**src/rtl/vram_write_arbiter.sv**
```systemverilog
// vram_write_arbiter: owns VRAM write port A, sharing it between buffered
// CPU pixel writes and a rectangle-fill engine, one write per clock.
// Ports:
//   clk, RSTN (async active-low)
//   cpu_we/cpu_addr/cpu_data  -> CPU write strobe into a FIFO
//   cpu_full, cpu_ovf         <- FIFO full, sticky dropped-write flag
//   fill_start, fill_x/y/w/h, fill_color -> rectangle fill request
//   fill_abort (only with VRAM_FILL_ABORT_EN) -> stop a running fill
//   fill_busy, fill_done, fill_err <- fill engine status
//   vram_we/vram_addr/vram_data    <- registered VRAM port A write
// Optional feature macro: VRAM_FILL_ABORT_EN.
module vram_write_arbiter #(
  parameter int ADDR_W     = 13,
  parameter int DATA_W     = 12,
  parameter int COLS       = 80,
  parameter int ROWS       = 60,
  parameter int FIFO_DEPTH = 4
) (
  input  logic              clk,
  input  logic              RSTN,
  input  logic              cpu_we,
  input  logic [ADDR_W-1:0] cpu_addr,
  input  logic [DATA_W-1:0] cpu_data,
  output logic              cpu_full,
  output logic              cpu_ovf,
  input  logic              fill_start,
  input  logic [6:0]        fill_x,
  input  logic [5:0]        fill_y,
  input  logic [6:0]        fill_w,
  input  logic [5:0]        fill_h,
  input  logic [DATA_W-1:0] fill_color,
`ifdef VRAM_FILL_ABORT_EN
  input  logic              fill_abort,
`endif
  output logic              fill_busy,
  output logic              fill_done,
  output logic              fill_err,
  output logic              vram_we,
  output logic [ADDR_W-1:0] vram_addr,
  output logic [DATA_W-1:0] vram_data
);

  localparam int PW = $clog2(FIFO_DEPTH);
  localparam int CW = PW + 1;
  localparam logic [7:0] COLS8 = 8'(COLS);
  localparam logic [6:0] ROWS7 = 7'(ROWS);

  typedef struct packed {
    logic [ADDR_W-1:0] addr;
    logic [DATA_W-1:0] data;
  } wr_t;

  typedef enum logic [1:0] {
    S_IDLE,
    S_SETUP,
    S_RUN,
    S_DONE
  } state_e;

  // y*COLS as a shift-add over the set bits of COLS
  function automatic logic [ADDR_W-1:0] row_base(
    input logic [5:0] y
  );
    logic [ADDR_W-1:0] acc;
    acc = '0;
    for (int i = 0; i < 31; i++) begin
      if (((COLS >> i) & 1) != 0) begin
        acc = acc + (ADDR_W'(y) << i);
      end
    end
    return acc;
  endfunction

  logic abort;
`ifdef VRAM_FILL_ABORT_EN
  assign abort = fill_abort;
`else
  assign abort = 1'b0;
`endif

  // ---------------- CPU FIFO ----------------
  wr_t           mem_q [FIFO_DEPTH];
  logic [PW-1:0] wr_ptr_q, wr_ptr_d;
  logic [PW-1:0] rd_ptr_q, rd_ptr_d;
  logic [CW-1:0] cnt_q, cnt_d;
  logic          cpu_ovf_q, cpu_ovf_d;

  logic fifo_empty;
  logic push;
  logic mem_we;
  logic pop_mem;
  logic cpu_req;
  wr_t  cpu_in;
  wr_t  head;

  assign fifo_empty = (cnt_q == '0);
  assign cpu_full   = (cnt_q == CW'(FIFO_DEPTH));
  assign push       = cpu_we & ~cpu_full;
  assign cpu_in     = '{addr: cpu_addr, data: cpu_data};

  // An empty FIFO passes the incoming write straight through,
  // giving single-cycle latency.
  assign cpu_req = ~fifo_empty | cpu_we;
  assign head    = fifo_empty ? cpu_in : mem_q[rd_ptr_q];

  // ---------------- fill engine ----------------
  state_e            state_q, state_d;
  logic [6:0]        x_q, x_d;
  logic [5:0]        y_q, y_d;
  logic [6:0]        w_q, w_d;
  logic [5:0]        h_q, h_d;
  logic [6:0]        col_q, col_d;
  logic [6:0]        col_last_q, col_last_d;
  logic [ADDR_W-1:0] base_q, base_d;
  logic [DATA_W-1:0] color_q, color_d;
  logic              clip_q, clip_d;
  logic              fill_err_q, fill_err_d;

  logic [7:0]        room_x;
  logic [6:0]        room_y;
  logic [6:0]        w_clip;
  logic [5:0]        h_clip;
  logic              reject;
  logic              clipped;
  logic              fill_req;
  logic [ADDR_W-1:0] fill_addr;

  assign room_x  = COLS8 - {1'b0, x_q};
  assign room_y  = ROWS7 - {1'b0, y_q};
  assign reject  = ({1'b0, x_q} >= COLS8) |
                   ({1'b0, y_q} >= ROWS7) |
                   (w_q == '0) | (h_q == '0);
  assign w_clip  = ({1'b0, w_q} > room_x) ? 7'(room_x) : w_q;
  assign h_clip  = ({1'b0, h_q} > room_y) ? 6'(room_y) : h_q;
  assign clipped = (w_clip != w_q) | (h_clip != h_q);

  assign fill_req  = (state_q == S_RUN) & ~abort;
  assign fill_addr = base_q + ADDR_W'(col_q);

  // ---------------- arbiter ----------------
  logic ptr_q, ptr_d;
  logic cpu_gnt;
  logic fill_gnt;

  // ptr_q: 0 favours CPU, 1 favours FILL; flips only on contention
  assign cpu_gnt  = cpu_req & (~fill_req | ~ptr_q);
  assign fill_gnt = fill_req & (~cpu_req | ptr_q);
  assign ptr_d    = (cpu_req & fill_req) ? ~ptr_q : ptr_q;

  assign pop_mem = cpu_gnt & ~fifo_empty;
  assign mem_we  = push & ~(fifo_empty & cpu_gnt);

  always_comb begin
    wr_ptr_d  = wr_ptr_q;
    rd_ptr_d  = rd_ptr_q;
    cnt_d     = cnt_q;
    cpu_ovf_d = cpu_ovf_q | (cpu_we & cpu_full);
    if (mem_we) begin
      wr_ptr_d = wr_ptr_q + PW'(1);
    end
    if (pop_mem) begin
      rd_ptr_d = rd_ptr_q + PW'(1);
    end
    if (mem_we & ~pop_mem) begin
      cnt_d = cnt_q + CW'(1);
    end else if (~mem_we & pop_mem) begin
      cnt_d = cnt_q - CW'(1);
    end
  end

  always_ff @(posedge clk) begin
    if (mem_we) begin
      mem_q[wr_ptr_q] <= cpu_in;
    end
  end

  always_comb begin
    state_d    = state_q;
    x_d        = x_q;
    y_d        = y_q;
    w_d        = w_q;
    h_d        = h_q;
    col_d      = col_q;
    col_last_d = col_last_q;
    base_d     = base_q;
    color_d    = color_q;
    clip_d     = clip_q;
    fill_err_d = fill_err_q;
    unique case (state_q)
      S_IDLE: begin
        if (fill_start) begin
          x_d     = fill_x;
          y_d     = fill_y;
          w_d     = fill_w;
          h_d     = fill_h;
          color_d = fill_color;
          state_d = S_SETUP;
        end
      end
      S_SETUP: begin
        if (abort | reject) begin
          fill_err_d = 1'b1;
          state_d    = S_DONE;
        end else begin
          col_d      = x_q;
          col_last_d = x_q + w_clip - 7'd1;
          h_d        = h_clip;
          base_d     = row_base(y_q);
          clip_d     = clipped;
          state_d    = S_RUN;
        end
      end
      S_RUN: begin
        if (abort) begin
          fill_err_d = 1'b1;
          state_d    = S_DONE;
        end else if (fill_gnt) begin
          if (col_q == col_last_q) begin
            if (h_q == 6'd1) begin
              fill_err_d = clip_q;
              state_d    = S_DONE;
            end else begin
              h_d    = h_q - 6'd1;
              col_d  = x_q;
              base_d = base_q + ADDR_W'(COLS);
            end
          end else begin
            col_d = col_q + 7'd1;
          end
        end
      end
      S_DONE: begin
        state_d = S_IDLE;
      end
      default: begin
        state_d = S_IDLE;
      end
    endcase
  end

  // ---------------- output register ----------------
  logic              vram_we_q, vram_we_d;
  logic [ADDR_W-1:0] vram_addr_q, vram_addr_d;
  logic [DATA_W-1:0] vram_data_q, vram_data_d;

  always_comb begin
    vram_we_d   = cpu_gnt | fill_gnt;
    vram_addr_d = vram_addr_q;
    vram_data_d = vram_data_q;
    unique case (1'b1)
      cpu_gnt: begin
        vram_addr_d = head.addr;
        vram_data_d = head.data;
      end
      fill_gnt: begin
        vram_addr_d = fill_addr;
        vram_data_d = color_q;
      end
      default: begin
        vram_addr_d = vram_addr_q;
      end
    endcase
  end

  always_ff @(posedge clk or negedge RSTN) begin
    if (!RSTN) begin
      wr_ptr_q    <= '0;
      rd_ptr_q    <= '0;
      cnt_q       <= '0;
      cpu_ovf_q   <= 1'b0;
      ptr_q       <= 1'b0;
      state_q     <= S_IDLE;
      x_q         <= '0;
      y_q         <= '0;
      w_q         <= '0;
      h_q         <= '0;
      col_q       <= '0;
      col_last_q  <= '0;
      base_q      <= '0;
      color_q     <= '0;
      clip_q      <= 1'b0;
      fill_err_q  <= 1'b0;
      vram_we_q   <= 1'b0;
      vram_addr_q <= '0;
      vram_data_q <= '0;
    end else begin
      wr_ptr_q    <= wr_ptr_d;
      rd_ptr_q    <= rd_ptr_d;
      cnt_q       <= cnt_d;
      cpu_ovf_q   <= cpu_ovf_d;
      ptr_q       <= ptr_d;
      state_q     <= state_d;
      x_q         <= x_d;
      y_q         <= y_d;
      w_q         <= w_d;
      h_q         <= h_d;
      col_q       <= col_d;
      col_last_q  <= col_last_d;
      base_q      <= base_d;
      color_q     <= color_d;
      clip_q      <= clip_d;
      fill_err_q  <= fill_err_d;
      vram_we_q   <= vram_we_d;
      vram_addr_q <= vram_addr_d;
      vram_data_q <= vram_data_d;
    end
  end

  assign cpu_ovf   = cpu_ovf_q;
  assign fill_busy = (state_q != S_IDLE);
  assign fill_done = (state_q == S_DONE);
  assign fill_err  = fill_err_q;
  assign vram_we   = vram_we_q;
  assign vram_addr = vram_addr_q;
  assign vram_data = vram_data_q;

endmodule

```
**config.mk**
```make
export PLATFORM = asap7
export DESIGN_NAME = vram_write_arbiter
export DESIGN_NICKNAME = d
export VERILOG_FILES = /design/src/rtl/vram_write_arbiter.sv
export SDC_FILE = /design/constraint.sdc
export NUM_CORES = 1
export LEC_CHECK = 0
export BUFFER_PORTS_ARGS = -buffer_cell BUFx2_ASAP7_75t_R
export CAP_MARGIN = 40
export CORE_MARGIN = 1
export CORE_UTILIZATION = 55
export CORNER = WC
export DETAILED_ROUTE_END_ITERATION = 10
export PLACE_DENSITY = 0.79
export SKIP_LAST_GASP = 1
export SYNTH_ARGS = -nofsm -noshare
export SYNTH_HDL_FRONTEND = slang
export SYNTH_SLANG_ARGS = --single-unit
```
**constraint.sdc**
```tcl
# times in ps, capacitances in fF
create_clock -name clk -period 737 [get_ports clk]
set_input_delay 73.7 -clock clk [delete_from_list [all_inputs] [get_ports clk]]
set_output_delay 73.7 -clock clk [all_outputs]
set_load 5 [all_outputs]
```
==> flow_summary.json, run 1 <==
{
  "port_buffers": 97,
  "dp.cells": 1555,
  "yosys-top-cells-area": "DFFASRHQNx1 (23%), DFFHQNx1 (18%), AO21x1 (10%)",
  "hold_viol": 0,
  "tightest_slew_ps": 286,
  "report.final.setup_viol": 0,
  "cts_tree": "built",
  "grt_pass1_wl_mm": 5.36,
  "dr.first_iter.drc_count": 370,
  "fin_setup_tns_ps": 0,
  "worstPathRequired_ps": 834,
  "coreArea_um2": 294,
  "final_cells": 1681,
  "drive_gt1_share_pct": 32.3,
  "num_vias": 12100,
  "yosys_warnings": 1,
  "fin_nets": 1615,
  "startpoint": "x_q[1]",
  "pin_count": 98,
  "start_util_pct": 56.2,
  "grt_setup_unrepaired": "yes",
  "power_density_mw_per_mm2": 10700,
  "hpwlAfterDp_mm": 2.25,
  "synth.distinct_cells": 41,
  "hold_ws_ps": 7.12,
  "cap_violations": 0,
  "skew_ps": 9.64,
  "critPathKind": "flip-flop to flip-flop",
  "wl_m4_um": 375,
  "relSlewSlack_pct": 10.7,
  "peakVddDrop_v": 0.00403,
  "clockBufferDepth": 2,
  "r2r-start": "x_q[1]",
  "seqCellArea_um2": 67.1,
  "finalPower_mw": 2.05,
  "cts_buffers": 17,
  "synth_commonest_cells": "AO21x1 (195), NOR2x1 (170), INVx1 (137)",
  "dieArea_um2": 374,
  "ys.flop_type": "DFFHQNx1",
  "clockRootBuffer": "BUFx4",
  "power_leakage_nw": 1870,
  "multiInputGateArea_um2": 85.4,
  "status": "completed",
  "r2r-end": "col_last_q[5]",
  "grt_use_total_pct": 11.1,
  "crit_arrival_ps": 821,
  "min_period_ps": 724,
  "drc": 0,
  "synth_most_common_cell": "AO21x1",
  "rr_worst_depth": 13,
  "syn2layout_area_growth_pct": 15.5,
  "gp_congestion": 0.571,
  "die_h_um": 19.3,
  "synth_async_sr_flop_share_pct": 50.0,
  "yosysTopAreaCell": "DFFASRHQNx1",
  "die_w_um": 19.3,
  "grt_max_degree": 66,
  "clock.fmax_mhz": 1380,
  "drt-total-wl_mm": 3.37,
  "grt_overflow_total": 0,
  "wl_m3_mm": 1.68,
  "synth_top_area_share_pct": 22.9,
  "synthCells": 1285,
  "num_rows": 63,
  "synth_seq_cells": 200,
  "fin_crit_sh_pct": 98.3,
  "routedWlPerCell_um": 2.01,
  "crit_fanout": 8,
  "drt-m2-wl_mm": 1.25,
  "ant_nets": 0,
  "routed_via_density": 7.21,
  "cp-endpoint": "col_last_q[5]",
  "dr.pass1.iters": 4,
  "worstHoldPathType": "input port to flip-flop",
  "clk_pin_slew_ps": 28,
  "critPathCaptureType": "flip-flop",
  "grt_pass1_vias": 11000,
  "clock-sinks": 200,
  "clock_latency_ps": 130,
  "synth.yosys.seq_area_share_pct": 40.6,
  "drv_slew": 0,
  "synth_area_per_cell_um2": 0.129,
  "num-fill-cells": 1511,
  "synth.cell_area_um2": 165,
  "antenna_cells": 0,
  "h-tree-depth": 4,
  "ff2ff_setup_slack_ps": 13,
  "crit_path_start_kind": "flip-flop"
}
[metal layers]
layer | share of wire [%] | track usage (%)
M2 | 37 | 26.9
M3 | 50 | 22.9
M4 | 11 | 2.18
M5 | 1.8 | 2.16
M6 | 0 | 0
M7 | 0 | 0
[critical path, stage by stage, from the launching register on]
cell	delay, ps
DFFASRHQNx1	95
AND4x2	86
OR3x1	38
AND3x1	58
OA31x2	55
OA31x2	66
NOR2x2	21
AO21x1	35
AND2x2	33
FAx1	48
MAJx2	57
MAJx2	37
XNOR2x1	31
AO21x1	29
[power breakdown]
| group | switching, mW | internal, mW |
|---|---|---|
| clock network | 0.0999 | 0.119 |
| registers | 0.115 | 0.478 |
| logic | 0.573 | 0.661 |
[registers in the layout, summed over array words and instances, names as in the netlist, 2 cells and up]
name        cells
rd_ptr_q        2
color_q        12
base_q          9
col_last_q      7
wr_ptr_q        2
h_q             6
w_q             7
vram_addr      13
vram_data      12
col_q           7
state_q         2
y_q             6
mem_q         100
x_q             7
cnt_q           3
[stage by stage]
stage | cell area, µm² | setup slack (ps) | utilization, %
after floorplan | 170 | -23.4 | -
after global placement | 177 | 4.99 | 60.2
after detailed placement | 177 | -0.752 | 60.2
after CTS | 190 | 4.17 | 64.8
after global routing | 191 | -5.56 | 65.0
final | 191 | 12.8 | 65.0
[final cells by class]
cell class,count,area share [%]
repair buffers,232,9.26
clock buffers,21,2.56
tie cells,100,2.29
flip-flops and latches,200,35.1
multi-input cells,855,44.7
clock inverters,10,0.993
well taps,126,1.92
inverters,137,3.15
[cell usage in the layout (no fill, tap or decap), drive strengths merged]
cell,netlist,final
AND4,3,3
AO33,1,1
XOR2,13,13
AOI22,4,4
INV,137,143
OR2,14,14
NOR3,1,1
DFFHQN,100,100
AOI221,1,1
OA211,93,93
FA,5,5
AOI21,15,15
AND2,26,26
CKINVDC,0,4
AO21,197,197
AO22,9,9
MAJ,6,6
BUF,92,253
AO221,2,2
NAND2,77,77
AO32,12,12
NOR2,171,171
TIEHI,1,100
XNOR2,26,26
OAI22,1,1
OA21,52,52
OR3,74,74
OA31,4,4
NAND3,1,1
DFFASRHQN,100,100
OR5,1,1
OAI21,10,10
OA22,1,1
AND3,26,26
AOI211,1,1
OR4,8,8
[worst min-delay path by stage]
| stage | from | to | depth (start not counted) |
|---|---|---|---|
| floorplan | RSTN | base_q[10] | 0 |
| global placement | col_last_q[1] | col_last_q[1] | 1 |
| detailed placement | col_last_q[1] | col_last_q[1] | 1 |
| CTS | fill_color[10] | color_q[10] | 3 |
| global route | fill_h[2] | h_q[2] | 3 |
| finish | fill_h[2] | h_q[2] | 3 |
[cells by family (layout without fill, tap and decap cells)]
family          Yosys count  count (layout)  share of synthesized area (%)
compound gates          403             403                           25.1
simple gates            402             402                           21.5
buf+inv                 229             400                           7.91
flops                   200             200                           40.6
other cells               1             100                         0.0265
fa+ha+maj                11              11                           1.09
xor+xnor                 39              39                           3.81
[timing repair]
action / CTS / global route
pin swaps: 0 / 2
endpoints found under the hold margin: 171 / 3
endpoints found under the setup margin: 2 / 4
hold buffers: 91 / 3
setup buffers: 0 / 1
Note: power is estimated with default switching activity, not from simulation.
==> run 2, diff against run 1 <==
CORE_UTILIZATION = 61   (was 55)
PLACE_DENSITY = 0.83   (was 0.79)
RECOVER_POWER = 25   (was unset)
clock period = 720 ps   (was 737 ps; I/O delays follow)
==> flow_summary.json, run 2 (same netlist as run 1, synthesis figures left out) <==
{
  "status": "finished, violations left",
  "failed_checks": "slew limit",
  "rr_worst_depth": 13,
  "cpPeakStageDelay_ps": 103,
  "clockRootBuffer": "BUFx4",
  "clock-sinks": 200,
  "crit_arrival_ps": 792,
  "die_w_um": 18.5,
  "final.setup.worst_slack_ps": 26.9,
  "skew_ps": 11.6,
  "drv_slew": 51,
  "pwr-share-clk_pct": 10.3,
  "grt_setup_unrepaired": "no",
  "grt_use_total_pct": 12.0,
  "final_cells": 1694,
  "r2r-start": "x_q[0]",
  "gr-usage-m4_pct": 2.87,
  "grt_pass1_wl_mm": 5.40,
  "syn2layout_area_growth_pct": 16.9,
  "hpwlAfterDp_mm": 2.32,
  "finalPower_mw": 2.11,
  "grt_use_m2_pct": 29.4,
  "grt_overflow_total": 0,
  "fin_nets": 1633,
  "clk_pin_slew_ps": 32,
  "peakVddDrop_v": 0.00567,
  "h-tree-depth": 4,
  "power_switching_uw": 835,
  "crit_fanout": 8,
  "drt-total-wl_mm": 3.40,
  "crit_path_start_kind": "flip-flop",
  "port_buffers": 97,
  "drive_gt1_share_pct": 33.1,
  "dp.cells": 1556,
  "whs_path_depth": 3,
  "dr.first_iter.drc_count": 311,
  "place_ws_ps": -3.15,
  "num-fill-cells": 1341,
  "dr.pass1.iters": 4,
  "grt_pass1_vias": 11000,
  "pin_count": 98,
  "gp_congestion": 0.579,
  "report.final.setup_viol": 0,
  "power_leakage_nw": 1890,
  "cap_violations": 0,
  "layout_commonest_cell": "BUFx2",
  "drc": 0,
  "largest_reg_flops": 100,
  "top_usage_layer": "M2",
  "routedWlPerCell_um": 2.01,
  "hold_viol": 0,
  "worstHoldPathType": "input port to flip-flop",
  "coreArea_um2": 266,
  "cp_cell_sequence": "AND4x1 > BUFx6f > OA211x2 > AO21x2 > OR3x1 > OA31x2 > OR3x1 > AND2x2 > FAx1 > MAJx2 > MAJx2 > XNOR2x1 > AO21x1",
  "dieArea_um2": 341,
  "cts_buffers": 17,
  "ant_nets": 0,
  "fin_crit_sh_pct": 96.3,
  "relSlewSlack_pct": -11.8,
  "ff2ff_setup_slack_ps": 27,
  "hold_end": "mem_q[1][20]",
  "crit_path_top_delay_cell": "DFFASRHQNx1",
  "m3_usage_pct": 24.2,
  "p_int_mw": 1.27,
  "power_density_mw_per_mm2": 10900,
  "num_rows": 60,
  "fin_setup_tns_ps": 0,
  "antenna_cells": 0,
  "pwr-share-comb_pct": 61.1,
  "num_vias": 12400,
  "r2r-end": "col_last_q[5]",
  "largest-register": "mem_q",
  "p_sw_share_pct": 39.6,
  "critPathKind": "flip-flop to flip-flop",
  "clock.fmax_mhz": 1440,
  "final_cell_mix": "BUFx2 (235), AO21x1 (195), NOR2x1 (169), INVx1 (136)",
  "start_util_pct": 62.2,
  "grt_max_degree": 61,
  "clock_latency_ps": 132,
  "pwr-share-seq_pct": 28.6,
  "hp-start": "cpu_addr[8]",
  "cts_tree": "built",
  "routed_via_density": 7.30,
  "tightest_slew_ps": 358,
  "worstPathRequired_ps": 819,
  "min_period_ps": 693,
  "clockBufferDepth": 2,
  "die_h_um": 18.5,
  "critPathCaptureType": "flip-flop"
}
-- run 2: changes by cell type in the layout (fill, tap and decap cells not counted), sizes merged --
cell / previous run / this run
BUF: 253 / 267
CKINVDC: 4 / 12
INV: 143 / 140
-- run 2: area by class of cell --
cell class              instances  area (µm²)  share of cell area [%]
multi-input cells             855        85.3                    44.1
flip-flops and latches        200        67.1                    34.7
repair buffers                250        19.0                    9.84
inverters                     137        6.01                    3.11
clock inverters                15        4.62                    2.39
tie cells                     100        4.37                    2.26
well taps                     120        3.50                    1.81
clock buffers                  17        3.37                    1.74
-- run 2: worst max path at each step --
stage               startpoint  cells after the start       endpoint
floorplan               x_q[0]                     17  col_last_q[5]
global placement        x_q[2]                     14  col_last_q[5]
detailed placement      x_q[2]                     14  col_last_q[5]
CTS                     x_q[2]                     14  col_last_q[5]
global route            x_q[2]                     14  col_last_q[5]
finish                  x_q[0]                     13  col_last_q[5]
-- run 2: per-layer routing --
| metal | up-vias | wire, µm |
|---|---|---|
| M1 | 4755 | - |
| M7 | - | 0 |
| M2 | 6638 | 1190 |
| M6 | 0 | 0 |
| M4 | 78 | 437 |
| M3 | 896 | 1700 |
| M5 | 0 | 72 |
-- run 2: metrics by stage --
stage               util, %  instance area (µm²)  hold slack, ps
finish                 72.7                  193            5.75
global route           72.7                  193           0.464
CTS                    72.3                  192           0.873
detailed placement     66.7                  177            85.2
global placement       66.7                  177            83.9
floorplan                 -                  170            43.8
-- run 2: power groups by stage --
| stage | Combinational [mW] | Clock [mW] | Sequential [mW] |
|---|---|---|---|
| floorplan | 1.15 | 0 | 0.588 |
| global placement | 1.24 | 0 | 0.608 |
| detailed placement | 1.25 | 0 | 0.610 |
| CTS | 1.27 | 0.219 | 0.602 |
| global route | 1.34 | 0.227 | 0.611 |
| finish | 1.29 | 0.218 | 0.603 |
-- run 2: worst max-delay path, delay by kind of cell, from the launching register on --
kind	cells	cell delay, ps
simple gates	4	179
fa+ha+maj	3	127
flops	1	103
xor+xnor	1	31
buf+inv	1	33
compound gates	4	183
-- run 2: repair_timing --
item                                    CTS  global route
endpoints found under the setup margin    1             1
endpoints found under the hold margin   184            29
hold buffers                             93            11
resized for setup                         0             4
setup buffers                             2             0
pin swaps                                 1             2
==> run 3, diff against run 2 <==
--- a/config.mk
+++ b/config.mk
@@ -7,9 +7,9 @@
 export LEC_CHECK = 0
-export BUFFER_PORTS_ARGS = -buffer_cell BUFx2_ASAP7_75t_R
 export CAP_MARGIN = 40
 export CORE_MARGIN = 1
-export CORE_UTILIZATION = 61
+export CORE_UTILIZATION = 64
 export CORNER = WC
 export DETAILED_ROUTE_END_ITERATION = 10
-export PLACE_DENSITY = 0.83
+export DONT_BUFFER_PORTS = 1
+export PLACE_DENSITY = 0.82
 export RECOVER_POWER = 25
--- a/constraint.sdc
+++ b/constraint.sdc
@@ -4,2 +4,2 @@
 set_output_delay 72 -clock clk [all_outputs]
-set_load 5 [all_outputs]
+set_load 0.5 [all_outputs]
==> flow_summary.json, run 3 (same netlist as run 1, synthesis figures left out) <==
{
  "status": "finished, violations left",
  "failed_checks": "slew limit",
  "final.setup.worst_slack_ps": 23.1,
  "crit_family": "compound AO/OA/AOI/OAI gates",
  "fin_setup_tns_ps": 0,
  "routed_via_density": 7.35,
  "r2r-end": "col_last_q[6]",
  "port_buffers": 0,
  "multiInputGateArea_um2": 85.4,
  "worstHoldPathType": "input port to flip-flop",
  "crit_path_start_kind": "flip-flop",
  "fin_crit_sh_pct": 96.8,
  "utilization_pct": 74.8,
  "grt_pass1_vias": 11300,
  "grt_pass1_wl_mm": 5.49,
  "power_density_mw_per_mm2": 10900,
  "num-fill-cells": 1223,
  "wl_m3_mm": 1.72,
  "cp-endpoint": "col_last_q[6]",
  "finalPower_mw": 2.09,
  "coreArea_um2": 255,
  "drv_slew": 75,
  "clk_pin_slew_ps": 32,
  "skew_ps": 11.0,
  "layout_commonest_cell": "BUFx2",
  "start_util_pct": 64.7,
  "cts_tree": "built",
  "cap_violations": 0,
  "path_buf_inv": 2,
  "largest_reg_flops": 100,
  "grt_use_total_pct": 12.8,
  "crit_path_top_delay_cell": "DFFASRHQNx1",
  "dr.first_iter.drc_count": 323,
  "dr.pass1.iters": 4,
  "worstPathRequired_ps": 840,
  "final_cells": 1680,
  "drc": 0,
  "report.final.setup_viol": 0,
  "tightest_slew_ps": 538,
  "routedWlPerCell_um": 2.04,
  "final_cell_mix": "BUFx2 (224), AO21x1 (195), NOR2x1 (169), INVx1 (137)",
  "largest-register": "mem_q",
  "ant_nets": 0,
  "gp_congestion": 0.570,
  "die_h_um": 18.1,
  "clock.fmax_mhz": 1440,
  "place_ws_ps": 1.97,
  "clockRootBuffer": "BUFx4",
  "relSlewSlack_pct": -68.3,
  "cts_buffers": 17,
  "r2r-start": "x_q[1]",
  "h-tree-depth": 4,
  "drt-total-wl_mm": 3.43,
  "grt_max_degree": 75,
  "dieArea_um2": 327,
  "critPathCaptureType": "flip-flop",
  "hpwlAfterDp_mm": 2.21,
  "fin_nets": 1621,
  "crit_arrival_ps": 816,
  "drive_gt1_share_pct": 32.6,
  "antenna_cells": 0,
  "clock_latency_ps": 131,
  "cp_cell_sequence": "AND4x2 > BUFx6f > OA211x2 > AO21x2 > OR3x1 > OA31x2 > BUFx6f > NOR2x1 > OAI21x1 > OR4x1 > OA211x2 > XOR2x1 > AO21x2",
  "hold_viol": 0,
  "ff2ff_setup_slack_ps": 23,
  "grt_setup_unrepaired": "no",
  "clockBufferDepth": 2,
  "num_rows": 59,
  "path_depth": 13,
  "seqCellArea_um2": 67.1,
  "crit_fanout": 16,
  "power_leakage_nw": 1870,
  "die_w_um": 18.1,
  "pin_count": 98,
  "cpPeakStageDelay_ps": 106,
  "dp.cells": 1454,
  "syn2layout_area_growth_pct": 15.7,
  "min_period_ps": 697,
  "critPathKind": "flip-flop to flip-flop",
  "wl_m4_um": 463,
  "clock-sinks": 200,
  "peakVddDrop_v": 0.00468,
  "drt-m2-wl_mm": 1.18,
  "rr_worst_depth": 13,
  "startpoint": "x_q[1]",
  "num_vias": 12300,
  "grt_overflow_total": 0
}
## run 3: cell types whose count changed in the layout (fill, tap and decap cells not counted), sizes merged
cell / previous run / this run
CKINVDC: 12 / 7
BUF: 267 / 256
INV: 140 / 144
## run 3: worst reg2reg max path: cells and delay by family, from the launching register on
kind / cells / stage delay, ps
flip-flops: 1 / 106
XOR/XNOR: 1 / 39
buffers and inverters: 2 / 77
AND/OR/NAND/NOR: 4 / 187
AO/OA/AOI/OAI: 6 / 277
## run 3: per-layer routing
layer  GRT usage (%)  part of all wire (%)  up-vias
M1                 -                     -     4730
M2              30.7                    34     6707
M3              26.5                    50      831
M4              2.83                    13       73
M5              2.54                   2.1        0
M6                 0                     0        0
M7                 0                     0        -
## run 3: timing repair
action | 4_1_cts | 5_1_grt
setup endpoints to repair | 2 | 2
pin swaps | 0 | 3
hold endpoints to repair | 241 | 6
hold buffers | 184 | 4
cloned | 0 | 0
setup buffers | 0 | 6
## run 3: cell type report
class	instances	area share, %
clock buffer	18	1.85
clock inverter	14	1.85
inverter	137	3.13
multi-input combinational	855	44.6
sequential	200	35.1
tap	118	1.80
tie	100	2.29
timing repair buffer	238	9.36
## run 3: stage by stage
step	area [µm²]	hold slack (ps)
after global routing	191	0.123
after floorplan	170	43.8
final	191	4.76
after CTS	190	0.330
after detailed placement	170	46.4
after global placement	170	46.8
## run 3: worst min path at each step
| stage | slack, ps | to | startpoint | cells after the start |
|---|---|---|---|---|
| after floorplan | 44 | base_q[10] | RSTN | 0 |
| after global placement | 47 | x_q[6] | RSTN | 0 |
| final | 5 | mem_q[1][19] | cpu_addr[7] | 3 |
| after global routing | 0.1 | mem_q[2][15] | cpu_addr[3] | 3 |
| after detailed placement | 46 | x_q[6] | RSTN | 0 |
| after CTS | 0.3 | h_q[1] | fill_h[1] | 3 |
## run 3: power breakdown
group	internal, mW	switching (mW)
Combinational	0.706	0.569
Clock	0.0976	0.118
Sequential	0.489	0.111
